===== config.mk =====
export PLATFORM = asap7
export DESIGN_NAME = counter_delta_sampler_flat
export DESIGN_NICKNAME = d
export VERILOG_FILES = /design/src/rtl/counter_delta_sampler_if.sv /design/src/rtl/counter_delta_sampler.sv /design/src/flat_wrapper.sv
export SDC_FILE = /design/constraint.sdc
export NUM_CORES = 1
export LEC_CHECK = 0
export ABC_CLOCK_PERIOD_IN_PS = 374
export CAP_MARGIN = 20
export CORE_MARGIN = 1
export CORE_UTILIZATION = 40
export CORNER = BC
export DETAILED_ROUTE_END_ITERATION = 7
export DONT_BUFFER_PORTS = 1
export GPL_TIMING_DRIVEN = 0
export PLACE_DENSITY = 0.66
export SYNTH_ARGS = -nofsm -noshare
export SYNTH_HDL_FRONTEND = slang
export SYNTH_SLANG_ARGS = --single-unit

===== constraint.sdc =====
# times in ps, capacitances in fF
create_clock -name clk -period 374 [get_ports clk]
set_clock_uncertainty 5 [all_clocks]
set_input_delay 93.5 -clock clk [delete_from_list [all_inputs] [get_ports clk]]
set_output_delay 93.5 -clock clk [all_outputs]
set_load 3 [all_outputs]

===== src/rtl/counter_delta_sampler_if.sv =====
// Stream and status bundle for counter_delta_sampler: the sample/count input side,
// the val/rdy delta output stream and the overflow/occupancy status.
interface counter_delta_sampler_if #(
  parameter int DEPTH = 4
);
  logic                     sample;
  logic [31:0]              count_in;
  logic                     ostream_val;
  logic                     ostream_rdy;
  logic [31:0]              ostream_msg;
  logic                     overflow;
  logic [$clog2(DEPTH):0]   occupancy;

  // master: the sampler itself; slave: the environment driving samples and consuming deltas
  modport master (
    input  sample, count_in, ostream_rdy,
    output ostream_val, ostream_msg, overflow, occupancy
  );

  modport slave (
    output sample, count_in, ostream_rdy,
    input  ostream_val, ostream_msg, overflow, occupancy
  );
endinterface


===== src/rtl/counter_delta_sampler.sv =====
// Captures the free-running event counter on each sample strobe and queues the modulo-2^32
// delta since the last accepted sample. Optional macro: COUNTER_DELTA_SAMPLER_BYPASS_EN.
module counter_delta_sampler #(
  parameter int DEPTH = 4
) (
  input logic                     clk,
  input logic                     reset,
  counter_delta_sampler_if.master bus
);

  localparam int PTR_W = $clog2(DEPTH);
  localparam int OCC_W = PTR_W + 1;

  logic [31:0]      mem [DEPTH];
  logic [PTR_W-1:0] rd_ptr;
  logic [PTR_W-1:0] wr_ptr;
  logic [OCC_W-1:0] occ;
  logic [31:0]      prev;
  logic             overflow_q;

  logic [31:0]      delta;
  logic             fifo_val;
  logic             full;
  logic             pop;
  logic             accept;
  logic             bypass;
  logic             push;

  // NOTE: every signal assigned in always_comb gets a value on every path, so no latch is inferred.
  always_comb begin
    delta    = bus.count_in - prev;
    fifo_val = (occ != '0);
    full     = (occ == OCC_W'(DEPTH));
    pop      = fifo_val && bus.ostream_rdy;
    // A pop in the same cycle frees the slot, so a full FIFO can still accept.
    accept   = bus.sample && !reset && (!full || pop);
`ifdef COUNTER_DELTA_SAMPLER_BYPASS_EN
    bypass   = bus.sample && !reset && !fifo_val && bus.ostream_rdy;
`else
    bypass   = 1'b0;
`endif
    push     = accept && !bypass;
  end

`ifdef COUNTER_DELTA_SAMPLER_BYPASS_EN
  // Comb path sample -> ostream_val/msg when the FIFO is empty and the consumer is ready.
  assign bus.ostream_val = fifo_val || bypass;
  assign bus.ostream_msg = bypass ? delta : mem[rd_ptr];
`else
  assign bus.ostream_val = fifo_val;
  assign bus.ostream_msg = mem[rd_ptr];
`endif

  assign bus.overflow  = overflow_q;
  assign bus.occupancy = occ;

  // NOTE: sequential state uses non-blocking assignments so all registers update from pre-edge values.
  always_ff @(posedge clk) begin
    if (reset) begin
      rd_ptr     <= '0;
      wr_ptr     <= '0;
      occ        <= '0;
      prev       <= '0;
      overflow_q <= 1'b0;
    end else begin
      if (accept) prev <= bus.count_in;
      if (bus.sample && !accept) overflow_q <= 1'b1;
      if (push) wr_ptr <= wr_ptr + PTR_W'(1);
      if (pop)  rd_ptr <= rd_ptr + PTR_W'(1);
      case ({push, pop})
        2'b10:   occ <= occ + OCC_W'(1);
        2'b01:   occ <= occ - OCC_W'(1);
        default: occ <= occ;
      endcase
    end
  end

  // NOTE: storage is not reset; the pointers and occupancy alone define which entries are valid.
  always_ff @(posedge clk) begin
    if (push) mem[wr_ptr] <= delta;
  end

endmodule

===== src/flat_wrapper.sv =====
// flat-port wrapper written by rule: the top's interface ports become plain ports
module counter_delta_sampler_flat 
#(
  parameter int DEPTH = 4
)
  (clk, reset, bus_sample, bus_count_in, bus_ostream_rdy, bus_ostream_val, bus_ostream_msg, bus_overflow, bus_occupancy);
  counter_delta_sampler_if #(.DEPTH(DEPTH)) bus_i ();
  input logic clk;
  input logic reset;
  input wire logic [$bits(bus_i.sample)-1:0] bus_sample;
  input wire logic [$bits(bus_i.count_in)-1:0] bus_count_in;
  input wire logic [$bits(bus_i.ostream_rdy)-1:0] bus_ostream_rdy;
  output wire logic [$bits(bus_i.ostream_val)-1:0] bus_ostream_val;
  output wire logic [$bits(bus_i.ostream_msg)-1:0] bus_ostream_msg;
  output wire logic [$bits(bus_i.overflow)-1:0] bus_overflow;
  output wire logic [$bits(bus_i.occupancy)-1:0] bus_occupancy;
  assign bus_i.sample = bus_sample;
  assign bus_i.count_in = bus_count_in;
  assign bus_i.ostream_rdy = bus_ostream_rdy;
  assign bus_ostream_val = bus_i.ostream_val;
  assign bus_ostream_msg = bus_i.ostream_msg;
  assign bus_overflow = bus_i.overflow;
  assign bus_occupancy = bus_i.occupancy;
  counter_delta_sampler #(.DEPTH(DEPTH)) u_core (.clk(clk), .reset(reset), .bus(bus_i));
endmodule

===== asap7_excerpts/config.mk =====
# Some lines of asap7/config.mk
# The design's config.mk overrides what is set with ?=.
export DONT_USE_CELLS          = *x1p*_ASAP7* *xp*_ASAP7*
export DONT_USE_CELLS          += SDF* ICG*
export IO_PLACER_H             ?= M4
export IO_PLACER_V             ?= M5
export PLACE_DENSITY ?= 0.60
export MIN_ROUTING_LAYER       ?= M2
export MIN_CLK_ROUTING_LAYER   ?= M4
export MAX_ROUTING_LAYER       ?= M7

===== asap7_excerpts/tech.lef =====
# Some lines of asap7/lef/asap7_tech_1x_201209.lef
LAYER M1
  TYPE ROUTING ;
  DIRECTION VERTICAL ;
  PITCH 0.036 ;
  WIDTH 0.018 ;
END M1
LAYER M2
  TYPE ROUTING ;
  DIRECTION HORIZONTAL ;
  WIDTH 0.018 ;
  PITCH 0.045 0.036 ;
END M2
LAYER M3
  TYPE ROUTING ;
  DIRECTION VERTICAL ;
  PITCH 0.036 ;
  WIDTH 0.018 ;
END M3
LAYER M4
  TYPE ROUTING ;
  DIRECTION HORIZONTAL ;
  PITCH 0.048 ;
  WIDTH 0.024 ;
END M4
LAYER M5
  TYPE ROUTING ;
  DIRECTION VERTICAL ;
  PITCH 0.048 ;
  WIDTH 0.024 ;
END M5
LAYER M6
  TYPE ROUTING ;
  DIRECTION HORIZONTAL ;
  PITCH 0.064 ;
  WIDTH 0.032 ;
END M6
LAYER M7
  TYPE ROUTING ;
  DIRECTION VERTICAL ;
  PITCH 0.064 ;
  WIDTH 0.032 ;
  TYPE ROUTING ;
  DIRECTION VERTICAL ;
END M7
# Some lines of asap7/lef/asap7sc7p5t_28_R_1x_220121a.lef
SITE asap7sc7p5t
  CLASS CORE ;
  SIZE 0.054 BY 0.270 ;
END asap7sc7p5t

===== asap7_excerpts/setRC.tcl =====
# Some lines of asap7/setRC.tcl
# kohm/um and fF/um, for estimates until the routed wires are extracted.
set_layer_rc -layer M2 -resistance 4.62311E-02 -capacitance 1.84542E-01
set_layer_rc -layer M3 -resistance 3.63251E-02 -capacitance 1.53955E-01
set_layer_rc -layer M4 -resistance 2.03083E-02 -capacitance 1.89434E-01
set_layer_rc -layer M5 -resistance 1.93005E-02 -capacitance 1.71593E-01
set_layer_rc -layer M6 -resistance 1.18619E-02 -capacitance 1.76146E-01
set_layer_rc -layer M7 -resistance 1.25311E-02 -capacitance 1.47030E-01
set_wire_rc -signal -resistance 3.23151E-02 -capacitance 1.73323E-01
set_wire_rc -clock -resistance 5.13971E-02 -capacitance 1.44549E-01

===== asap7_excerpts/cells.lib =====
/* An excerpt, not the whole library; the values are those that the flow read. Cells: for some kinds
   of gate, the type with the most instances after synthesis of run 1. Some cells of the worst setup
   path after synthesis of run 1 are included. Delay tables are given for some arcs of that path,
   cut to the rows and columns near its slews and loads. Of an arc's conditions, only those that set
   its delay on the path are kept. Further tables are examples, with their first few index points
   only. Units and nominal conditions, the same in each file, are given once. Other cells,
   attributes and tables are omitted. */
/* asap7/lib/NLDM/asap7sc7p5t_AO_RVT_FF_nldm_211120.lib.gz */
library (asap7sc7p5t_AO_RVT_FF_nldm_211120) {
  delay_model : table_lookup;
  capacitive_load_unit (1,ff);
  leakage_power_unit : "1pW";
  time_unit : "1ps";
  voltage_unit : "1V";
  nom_temperature : 0;
  nom_voltage : 0.77;
  operating_conditions (PVT_0P77V_0C) {
    process : 1;
    temperature : 0;
    voltage : 0.77;
  }
  lu_table_template (delay_template_7x7_x1) {
    variable_1 : input_net_transition;
    variable_2 : total_output_net_capacitance;
  }
  cell (AO21x1_ASAP7_75t_R) {
    area : 0.08748;
    leakage_power () {
      value : 82.0151;
    }
    pin (Y) {
      direction : output;
      function : "(A1 * A2) + (B)";
    }
    pin (A1) {
      direction : input;
      capacitance : 0.620008;
      rise_capacitance : 0.620008;
      fall_capacitance : 0.611597;
    }
    pin (A2) {
      direction : input;
      capacitance : 0.634173;
      rise_capacitance : 0.634173;
      fall_capacitance : 0.634001;
    }
    pin (B) {
      direction : input;
      capacitance : 0.634463;
      rise_capacitance : 0.626818;
      fall_capacitance : 0.634463;
    }
  }
  cell (AOI211x1_ASAP7_75t_R) {
    area : 0.17496;
    pin (Y) {
      direction : output;
      function : "(!A1 * !B * !C) + (!A2 * !B * !C)";
      timing () {
        related_pin : "A1";
        timing_sense : negative_unate;
        timing_type : combinational;
        cell_rise (delay_template_7x7_x1) {
          index_1 ("5, 10, 20");
          index_2 ("2.88, 5.76");
          values ( \
            "17.8392, 28.7096", \
            "18.9114, 29.787", \
            "20.75, 31.6366" \
          );
        }
      }
    }
    pin (A1) {
      direction : input;
      capacitance : 0.91577;
      rise_capacitance : 0.9071;
      fall_capacitance : 0.91577;
    }
    pin (A2) {
      direction : input;
      capacitance : 0.997;
      rise_capacitance : 0.981187;
      fall_capacitance : 0.997;
    }
    pin (B) {
      direction : input;
      capacitance : 0.975073;
      rise_capacitance : 0.958762;
      fall_capacitance : 0.975073;
    }
    pin (C) {
      direction : input;
      capacitance : 1.05968;
      rise_capacitance : 1.05968;
      fall_capacitance : 1.05803;
    }
  }
}
/* asap7/lib/NLDM/asap7sc7p5t_OA_RVT_FF_nldm_211120.lib.gz */
library (asap7sc7p5t_OA_RVT_FF_nldm_211120) {
  lu_table_template (delay_template_7x7_x1) {
    variable_1 : input_net_transition;
    variable_2 : total_output_net_capacitance;
  }
  power_lut_template (power_template_7x7_x1) {
    variable_1 : input_transition_time;
    variable_2 : total_output_net_capacitance;
  }
  cell (OA21x2_ASAP7_75t_R) {
    area : 0.10206;
    leakage_power () {
      value : 118.393;
    }
    pin (Y) {
      direction : output;
      function : "(A1 * B) + (A2 * B)";
      timing () {
        related_pin : "A2";
        timing_sense : positive_unate;
        timing_type : combinational;
        cell_fall (delay_template_7x7_x1) {
          index_1 ("20, 40");
          index_2 ("2.88, 5.76");
          values ( \
            "23.7336, 27.8441", \
            "28.526, 32.736" \
          );
        }
      }
      internal_power () {
        related_pin : "B";
        when : "(!A1 * A2)";
        rise_power (power_template_7x7_x1) {
          index_1 ("5, 10");
          index_2 ("1.44, 2.88");
          values ( \
            "0.2211, 0.231332", \
            "0.215092, 0.224645" \
          );
        }
      }
    }
    pin (A1) {
      direction : input;
      capacitance : 0.618357;
      rise_capacitance : 0.61012;
      fall_capacitance : 0.618357;
    }
    pin (A2) {
      direction : input;
      capacitance : 0.64849;
      rise_capacitance : 0.64849;
      fall_capacitance : 0.648421;
    }
    pin (B) {
      direction : input;
      capacitance : 0.636321;
      rise_capacitance : 0.636321;
      fall_capacitance : 0.629252;
    }
  }
}
/* asap7/lib/NLDM/asap7sc7p5t_SIMPLE_RVT_FF_nldm_211120.lib.gz */
library (asap7sc7p5t_SIMPLE_RVT_FF_nldm_250407) {
  lu_table_template (delay_template_7x7) {
    variable_1 : input_net_transition;
    variable_2 : total_output_net_capacitance;
  }
  cell (FAx1_ASAP7_75t_R) {
    area : 0.20412;
    pin (CON) {
      direction : output;
      function : "(!A * !B) + (!A * !CI) + (!B * !CI)";
      timing () {
        related_pin : "CI";
        timing_sense : negative_unate;
        timing_type : combinational;
        when : "(A * !B)";
        cell_fall (delay_template_7x7) {
          index_1 ("5, 10, 20");
          index_2 ("0.72, 1.44, 2.88, 5.76");
          values ( \
            "10.9892, 14.0294, 19.9788, 31.7355", \
            "12.4386, 15.5025, 21.48, 33.2613", \
            "15.3452, 18.5059, 24.4997, 36.3204" \
          );
        }
      }
    }
    pin (SN) {
      direction : output;
      function : "(A * B * !CI) + (A * !B * CI) + (!A * B * CI) + (!A * !B * !CI)";
    }
    pin (A) {
      direction : input;
      capacitance : 2.04328;
      rise_capacitance : 2.04328;
      fall_capacitance : 2.0414;
    }
    pin (B) {
      direction : input;
      capacitance : 2.24198;
      rise_capacitance : 2.23871;
      fall_capacitance : 2.24198;
    }
    pin (CI) {
      direction : input;
      capacitance : 1.65129;
      rise_capacitance : 1.64904;
      fall_capacitance : 1.65129;
    }
  }
  cell (NOR2x1_ASAP7_75t_R) {
    area : 0.08748;
    pin (Y) {
      direction : output;
      function : "(!A * !B)";
      timing () {
        related_pin : "A";
        timing_sense : negative_unate;
        timing_type : combinational;
        cell_rise (delay_template_7x7) {
          index_1 ("5, 10, 20");
          index_2 ("1.44, 2.88, 5.76");
          values ( \
            "8.7756, 12.5136, 19.903", \
            "10.0696, 13.8263, 21.2394", \
            "12.0373, 16.2116, 23.694" \
          );
        }
      }
    }
    pin (A) {
      direction : input;
      capacitance : 1.08944;
      rise_capacitance : 1.05275;
      fall_capacitance : 1.08944;
    }
    pin (B) {
      direction : input;
      capacitance : 1.10419;
      rise_capacitance : 1.10419;
      fall_capacitance : 1.10223;
    }
  }
  cell (OR4x1_ASAP7_75t_R) {
    area : 0.10206;
    pin (Y) {
      direction : output;
      function : "(A) + (B) + (C) + (D)";
      timing () {
        related_pin : "D";
        timing_sense : positive_unate;
        timing_type : combinational;
        cell_fall (delay_template_7x7) {
          index_1 ("10, 20");
          index_2 ("0.72, 1.44");
          values ( \
            "26.2724, 29.148", \
            "27.7786, 30.6621" \
          );
        }
      }
    }
    pin (A) {
      direction : input;
      capacitance : 0.65693;
      rise_capacitance : 0.65693;
      fall_capacitance : 0.65538;
    }
    pin (B) {
      direction : input;
      capacitance : 0.613645;
      rise_capacitance : 0.602144;
      fall_capacitance : 0.613645;
    }
    pin (C) {
      direction : input;
      capacitance : 0.612334;
      rise_capacitance : 0.599666;
      fall_capacitance : 0.612334;
    }
    pin (D) {
      direction : input;
      capacitance : 0.630443;
      rise_capacitance : 0.61667;
      fall_capacitance : 0.630443;
    }
  }
}
/* asap7/lib/NLDM/asap7sc7p5t_SEQ_RVT_FF_nldm_220123.lib */
library (asap7sc7p5t_SEQ_RVT_FF_nldm_220123) {
  power_lut_template (passive_power_template_7x1) {
    variable_1 : input_transition_time;
  }
  cell (DFFHQNx1_ASAP7_75t_R) {
    area : 0.2916;
    leakage_power () {
      value : 150.698;
    }
    pin (QN) {
      direction : output;
      function : "IQN";
    }
    pin (CLK) {
      direction : input;
      capacitance : 0.52201;
      rise_capacitance : 0.517449;
      fall_capacitance : 0.52201;
      internal_power () {
        when : "(!D * !QN)";
        fall_power (passive_power_template_7x1) {
          index_1 ("5, 10");
          values ( \
            "0.729938, 0.724046" \
          );
        }
      }
    }
    pin (D) {
      direction : input;
      capacitance : 0.62135;
      rise_capacitance : 0.62135;
      fall_capacitance : 0.619256;
    }
    ff (IQN,IQNN) {
      clocked_on : "CLK";
      next_state : "!D";
    }
  }
}

After elaboration in Yosys (flattened, before gate mapping)
Memories as Yosys holds them, arrays and structs flattened. A register that Yosys moved wholly into a read port is not among the register bits.
Index checks and enable logic that the tools add are counted.
- flip-flop bits (word level): 40
- RAM bits: 128
- input port bits: 36
- output and inout bits: 37
- memories kept: 1
- $add $sub $neg: 5
- eq/ne operators: 3
- muxes and demuxes: 5
- reduce and logical (&&, ||, !) cells: 10
- memories (name ; depth ; width ; read ports ; clocked after memory_dff ; wr ports ; RTL line ; source):
    u_core.mem ; 4 ; 32 ; 1 ; 1 ; 1 ; counter_delta_sampler.sv:14 ; logic [31:0] mem [DEPTH];
- operator list (kind ; number):
    subtractor 32 bit ; 1
    case mux 3 bit (2 select lines) ; 1
    adder 2 x 1 -> 2 bit (second input constant) ; 2
    logical AND 1 bit ; 4
    two-way mux 2 bit ; 2
    adder 3 x 1 -> 3 bit (second input constant) ; 1
    equality test 3 bit (second input constant) ; 1
    logical NOT 1 bit ; 3
    nonzero test 3 bit ; 1
    subtractor 3 x 1 -> 3 bit (second input constant) ; 1
    equality test 2 x 1 -> 1 bit (second input constant) ; 1
    equality test 2 bit (second input constant) ; 1
    two-way mux 1 bit ; 2
    nonzero test 2 bit ; 1
    logical OR 1 bit ; 1

Depth between registers and ports, before layout
Gate-level depths: netlist of run 1.
- word-level depth: 6
- mapped depth: 9
- depth with buffers taken out: 9

Worst setup path after synthesis of run 1
OpenSTA, ideal clock, no wires.
- path type: input to register
- start point: input port bus_count_in[0]
- end point: memory u_core.mem[0][20]
- data arrival time: 289.1 ps
- data required time: 358.9 ps
- path slack: 69.8 ps
- stages on the path: 9
- buffers on the path: 0
- cells stage by stage: NOR2x1 > FAx1 > AO21x1 > AOI211x1 > NOR3x1 > OA21x2 > OA211x2 > OR4x1 > OA211x2
- word-level cells in the longest chain between the ends: 1
- ends and longest elaborated chain (element ; RTL line ; source):
    start: declaration ; flat_wrapper.sv:11 ; input wire logic [$bits(bus_i.count_in)-1:0] bus_count_in;
    subtractor 32 bit ; counter_delta_sampler.sv:31 ; delta = bus.count_in - prev;
    end: declaration ; counter_delta_sampler.sv:14 ;
No other way between the ends.

The excerpt's cells in the synthesized netlist of run 1
- instances and area (cell type ; number ; total area (µm²)):
    DFFHQNx1 ; 170 ; 49.572
    OA21x2 ; 128 ; 13.064
    AO21x1 ; 121 ; 10.585
    NOR2x1 ; 52 ; 4.549
    OR4x1 ; 15 ; 1.531
    AOI211x1 ; 5 ; 0.875
    FAx1 ; 1 ; 0.204
    other types (38) ; 712 ; 72.302
    total ; 1204 ; 152.682

Worst setup path after synthesis of run 1, arc by arc
OpenSTA, ideal clock, no wires.
- path type: input to register
- input arrival: 93.5 ps
- arcs (cell type ; pins ; edge in and out ; slew at the input (ps) ; fanout ; load (fF) ; cell delay (ps) ; output arrival (ps)):
    NOR2x1 ; A to Y ; fall to rise ; 0.0 ; 1 ; 1.65 ; 8.0 ; 101.5
    FAx1 ; CI to CON ; rise to fall ; 18.4 ; 2 ; 1.55 ; 18.5 ; 120.0
    AO21x1 ; B to Y ; fall to fall ; 26.0 ; 2 ; 1.35 ; 21.1 ; 141.1
    AOI211x1 ; A1 to Y ; fall to rise ; 10.5 ; 4 ; 3.65 ; 21.9 ; 163.0
    NOR3x1 ; B to Y ; rise to fall ; 38.3 ; 3 ; 2.32 ; 21.2 ; 184.3
    OA21x2 ; A2 to Y ; fall to fall ; 23.5 ; 4 ; 3.40 ; 25.3 ; 209.6
    OA211x2 ; A2 to Y ; fall to fall ; 13.2 ; 5 ; 3.57 ; 28.4 ; 238.0
    OR4x1 ; D to Y ; fall to fall ; 16.6 ; 1 ; 0.43 ; 26.1 ; 264.1
    OA211x2 ; B to Y ; fall to fall ; 8.5 ; 1 ; 0.62 ; 25.0 ; 289.1
- data arrival time: 289.1 ps
- data required time: 358.9 ps
- path slack: 69.8 ps

==> metrics, run 1 <==
Die Ht ~22 µm; max-cap check violation count 0; Remaining DRCs 0; overall power between 2 and 3 mW; input/output buffers 0; Core Region approximately 380 µm²; Tmin final 326 ps; FP Rows 72; synthesized net count between 1000 and 1500; adder-cell share of the synthesized area less than 1%; final-report max-slew violation count 0; Design Area, Final between 150 and 200 µm²; Hold WS around 27 ps; post-synth cell types 45; GP Congestion 0.608; cts bufs inserted 17; Synth Register Bits 170; CTS tree done; count leader, synth DFFHQNx1; Detailed Route WL roughly 3500 µm; Avg Inst Size Synth roughly 0.13 µm²; Setup Crit Path Kind register to primary output; Clk pin slew, worst setup/hold paths 14 ps; simple-gate share of the synthesized area between 20 and 25%; clk buf depth 2; maximum vdd ir drop around 0.0042 V; FF-to-FF path depth 9; synthesized area 153 µm²; Die X about 22 µm; hold-fix buffers at CTS 0; post-DP HPWL 2640 µm; Fmax ~3.1 GHz; # H-tree levels 4; Tcrit/Tclk final roughly 87%; Root Driver BUFx4; Diodes inserted 0; final net count 1260; global-route wire length before repair between 5000 and 6000 µm; die area 464 µm²; unrepaired setup endpoints after global routing no; Routed Antenna Nets 0; post-CTS sizing 0; Async S/R FF share, synth 0%; Slew headroom slightly below 80%; Worst Path Required between 200 and 300 ps; Arrival @ worst endpoint 228 ps; XOR/XNOR share of the synthesized area slightly above 7%; slew of the pin with the lowest slew margin 72.9 ps; vias per cell 7.87; Post-synth top cells DFFHQNx1 (170), OA21x2 (128), AO21x1 (121); Compound-Gate Fraction of Synth Area 31.0%; Power Density 16700 nW/µm²; Hold Vio Cnt, Final 0; setup violators final 0; main combinational cell family by area after synthesis compound AO/OA/AOI/OAI gates; Seq/Total Area, Yosys 32.5%; Initial Utilization 40.3%; area grow syn2layout 6.33%; fillers around 1900; share of cells above drive strength 1 41.7%; Mapped Cells around 1200; largest net degree at the start of global routing 17; vias about 11000; GRT overflow 0; GRT Util Overall 9.08%; Wirelength per Cell roughly 2.5 µm; top cell type's share of synthesized area 32.5%; number of post-CTS setup repair buffers 0; Placed Area 157 µm²; most used flip-flop cell after synthesis DFFHQNx1; synth top area cells DFFHQNx1 (32%), OA21x2 (8.6%), AO21x1 (6.9%); Sum Neg Setup Slack 0 ps; Leak Pwr between 100 and 150 nW; crit start category register; Layout Utilization a little over two fifths; Ys Warns 1; Worst Hold Class primary input to register; Hold Path Stages 1; status completed; vias in the first global route approximately 9500; # clock sinks 170; Yosys top cell by area DFFHQNx1; drt initial violations around 250; I/O pin count 73; Clock Latency Late Sink 64 ps; first-pass detailed-route iteration total 4; Critical Path End Type primary output; worst-path maximum fanout 10
## layer usage
layer	GRT usage, %	up-vias	part of all wire [%]	wire length, µm
M1	-	4226	-	-
M2	21.3	6018	41	1410
M3	17.8	534	47	1630
M4	3.11	82	9.7	337
M5	2.05	2	2.6	90
M6	0	0	0	0
M7	0	-	0	0
## through the flow
step	setup slack [ps]	cells
after floorplan	69.8	1204
after global placement	45.4	1348
after detailed placement	45.7	1348
after CTS	47.9	1380
after global routing	37.4	1380
final	48.0	1380
## registers in the layout, indices dropped and copies added (netlist names), named ones only
signal                count
u_core.wr_ptr             2
u_core.rd_ptr             2
u_core.mem              128
u_core.bus.occupancy      3
u_core.prev              32
u_core.bus.overflow       1
## final cells by class
cell class	count	area (µm²)	share of cell area, %
multi-input cells	881	93.9	57.8
inverters	80	3.50	2.16
plain buffers	73	5.73	3.53
flip-flops and latches	170	49.6	30.5
well taps	144	4.20	2.59
clock buffers	25	4.84	2.98
clock inverters	7	0.627	0.386
## final timing paths
| check | start | to | slack [ps] |
|---|---|---|---|
| max | register | bus_ostream_msg[19] | 48 |
| min | bus_count_in[14] | u_core.prev[14]$_SDFFE_PP0P_ | 27 |
| max reg2reg | u_core.prev[0]$_SDFFE_PP0P_ | u_core.mem[0][30]$_DFFE_PP_ | 95 |
| min reg2reg | u_core.bus.overflow$_SDFFE_PP0P_ | u_core.bus.overflow$_SDFFE_PP0P_ | 33 |
## worst max-delay path, cell delays in order (launching register included)
cell      delay [ps]
DFFHQNx1          40
BUFx2             25
BUFx2             34
NAND2x1            9
OA211x2           26
AO21x1            24
## where the power goes
| group | internal, mW | total, mW | switching [mW] |
|---|---|---|---|
| registers | 0.994 | 1.12 | 0.130 |
| logic | 0.511 | 0.946 | 0.434 |
| clock network | 0.370 | 0.647 | 0.277 |
## layout by cell type, fill, tap and decap left out, drive strengths merged, types with 38 or more instances in the layout
master	count
NOR2	53
NAND2	116
OR2	57
AND2	62
AO21	122
OA211	69
DFFHQN	170
OA21	128
INV	87
BUF	98
OAI21	38
## cell families after synthesis
group,Yosys count
xor gates and xnor gates,69
AOI/OAI and AO/OA,425
DFF,170
buffers and inverters,153
adders and majority gates,8
and+or+nand+nor,379
(Power assumes the default switching activity.)
==> run 2: changes to the inputs <==
--- a/config.mk
+++ b/config.mk
@@ -8,12 +8,13 @@
 export ABC_CLOCK_PERIOD_IN_PS = 374
 export CAP_MARGIN = 20
 export CORE_MARGIN = 1
-export CORE_UTILIZATION = 40
+export CORE_UTILIZATION = 45
 export CORNER = BC
 export DETAILED_ROUTE_END_ITERATION = 7
 export DONT_BUFFER_PORTS = 1
 export GPL_TIMING_DRIVEN = 0
-export PLACE_DENSITY = 0.66
+export PLACE_DENSITY = 0.71
 export SYNTH_ARGS = -nofsm -noshare
 export SYNTH_HDL_FRONTEND = slang
 export SYNTH_SLANG_ARGS = --single-unit
+export TNS_END_PERCENT = 10
==> run 2 against run 1 <==
  * Design area rose by 0.36%
  * Non-clock buffer count did not move
  * Combinational power fell by 0.6%
  * Count of clock-buffer cells in the layout fell by 1
  * Core utilization rose by 6.2 points
  * Wire length fell by 5.4%
  * Critical path type unchanged
  * Hold slack got worse by 4.4 ps
  * Die area fell by 10%
  * Clock power rose by 13%
  * Fmax barely moved
==> metrics, run 2 (synthesized netlist as in run 1, its figures left out) <==
Slew headroom between 70% and 80%; Arrival @ worst endpoint 228 ps; max-cap check violation count 0; overall power ~2.8 mW; I/O pin count 73; Detailed Route WL between 3000 and 4000 µm; Hold Vio Cnt, Final 0; M3 Use GR about a fifth; most frequent cells in the layout DFFHQNx1 (170), OA21x2 (128), AO21x1 (121); Routed Antenna Nets 0; status completed; Leak Pwr 106 nW; final net count ~1300; grt peak-use layer M2; maximum vdd ir drop 0.00435 V; # H-tree levels 4; Setup Crit Path Kind register to primary output; hold-fix buffers at CTS 0; Remaining DRCs 0; worst-path maximum fanout 10; vias per cell 7.89; input/output buffers 0; slew of the pin with the lowest slew margin about 70 ps; M2 usage 23.1%; global-route wire length before repair 4990 µm; Power Density ~17000 nW/µm²; drt initial violations 200; Reg2Reg Launch Point u_core.prev[0]$_SDFFE_PP0P_; GP Congestion ~0.58; final-report max-slew violation count 0; Placed Area about 160 µm²; Design Area, Final approximately 160 µm²; Clock Latency Late Sink between 60 and 70 ps; Initial Utilization 46.0%; unrepaired setup endpoints after global routing no; GRT Util Overall under 10%; Core Region roughly 330 µm²; setup violators final 0; max FFs per register approximately 130; CTS tree done; die area 417 µm²; area grow syn2layout 6.71%; FP Rows 67; first-pass detailed-route iteration total 5; largest net degree at the start of global routing 17; GRT overflow 0; vias approximately 11000; Sum Neg Setup Slack 0 ps; Critical Path End Type primary output; Diodes inserted 0; Reg with most FFs u_core.mem; # clock sinks 170; share of cells above drive strength 1 between 40% and 50%; clk buf depth 2; crit start category register; Die X approximately 20 µm; Clk pin slew, worst setup/hold paths 15 ps; Worst Path Required 276 ps; Worst Hold Class primary input to register; most common cell after layout, fill and taps aside DFFHQNx1; M4 usage about 2.2%; Tcrit/Tclk final slightly below 90%; Cell Count, Final, Fillers Out roughly 1400; Wirelength per Cell ~2.4 µm; post-DP HPWL 2500 µm; vias in the first global route about 9400; Fmax slightly above 3 GHz; Root Driver BUFx4; number of post-CTS setup repair buffers 0; Tmin final about 330 ps; cts bufs inserted 17; post-CTS sizing 0; Cells after DPL ~1300; Hold Crit Start bus_count_in[21]; Die Ht slightly above 20 µm
run 2: metal layers:
layer | routed length [µm] | share of wire [%] | up-vias
M2 | 1330 | 40 | 5879
M4 | 295 | 9.0 | 68
M1 | - | - | 4226
M3 | 1580 | 48 | 625
M6 | 0 | 0 | 0
M7 | 0 | 0 | -
M5 | 81 | 2.5 | 0
run 2: worst paths after layout:
kind	depth (start not counted)	to	slack [ps]
max	5	bus_ostream_msg[29]	48
min	1	u_core.prev[21]$_SDFFE_PP0P_	22
max reg2reg	9	u_core.mem[2][30]$_DFFE_PP_	97
min reg2reg	1	u_core.bus.overflow$_SDFFE_PP0P_	32
run 2: critical path, stage by stage (launching register included):
cell and delay (ps):
DFFHQNx1 42, BUFx2 25, BUFx2 35, NAND2x1 9
OA211x2 27, AO21x1 24
run 2: area by class of cell:
type                            count  area [µm²]
Fill cell                        1647         169
Multi-Input combinational cell    881        93.9
Tap cell                          134        3.91
Sequential cell                   170        49.6
Buffer                             73        5.73
Clock buffer                       24        5.61
Clock inverter                      7       0.729
Inverter                           80        3.50
run 2: stage by stage:
step | hold slack [ps] | setup WS, ps | util (%)
detailed placement | 31.6 | 45.9 | 47.1
global route | 19.7 | 41.8 | 49.1
global placement | 31.4 | 47.3 | 47.1
floorplan | 30.3 | 69.8 | -
finish | 22.5 | 47.7 | 49.1
CTS | 24.1 | 46.8 | 49.1
run 2: power breakdown:
part / total, mW / internal, mW / switching (mW)
sequential: 1.12 / 0.994 / 0.130
clock: 0.733 / 0.446 / 0.287
combinational: 0.940 / 0.511 / 0.429
total: 2.80 / 1.95 / 0.846
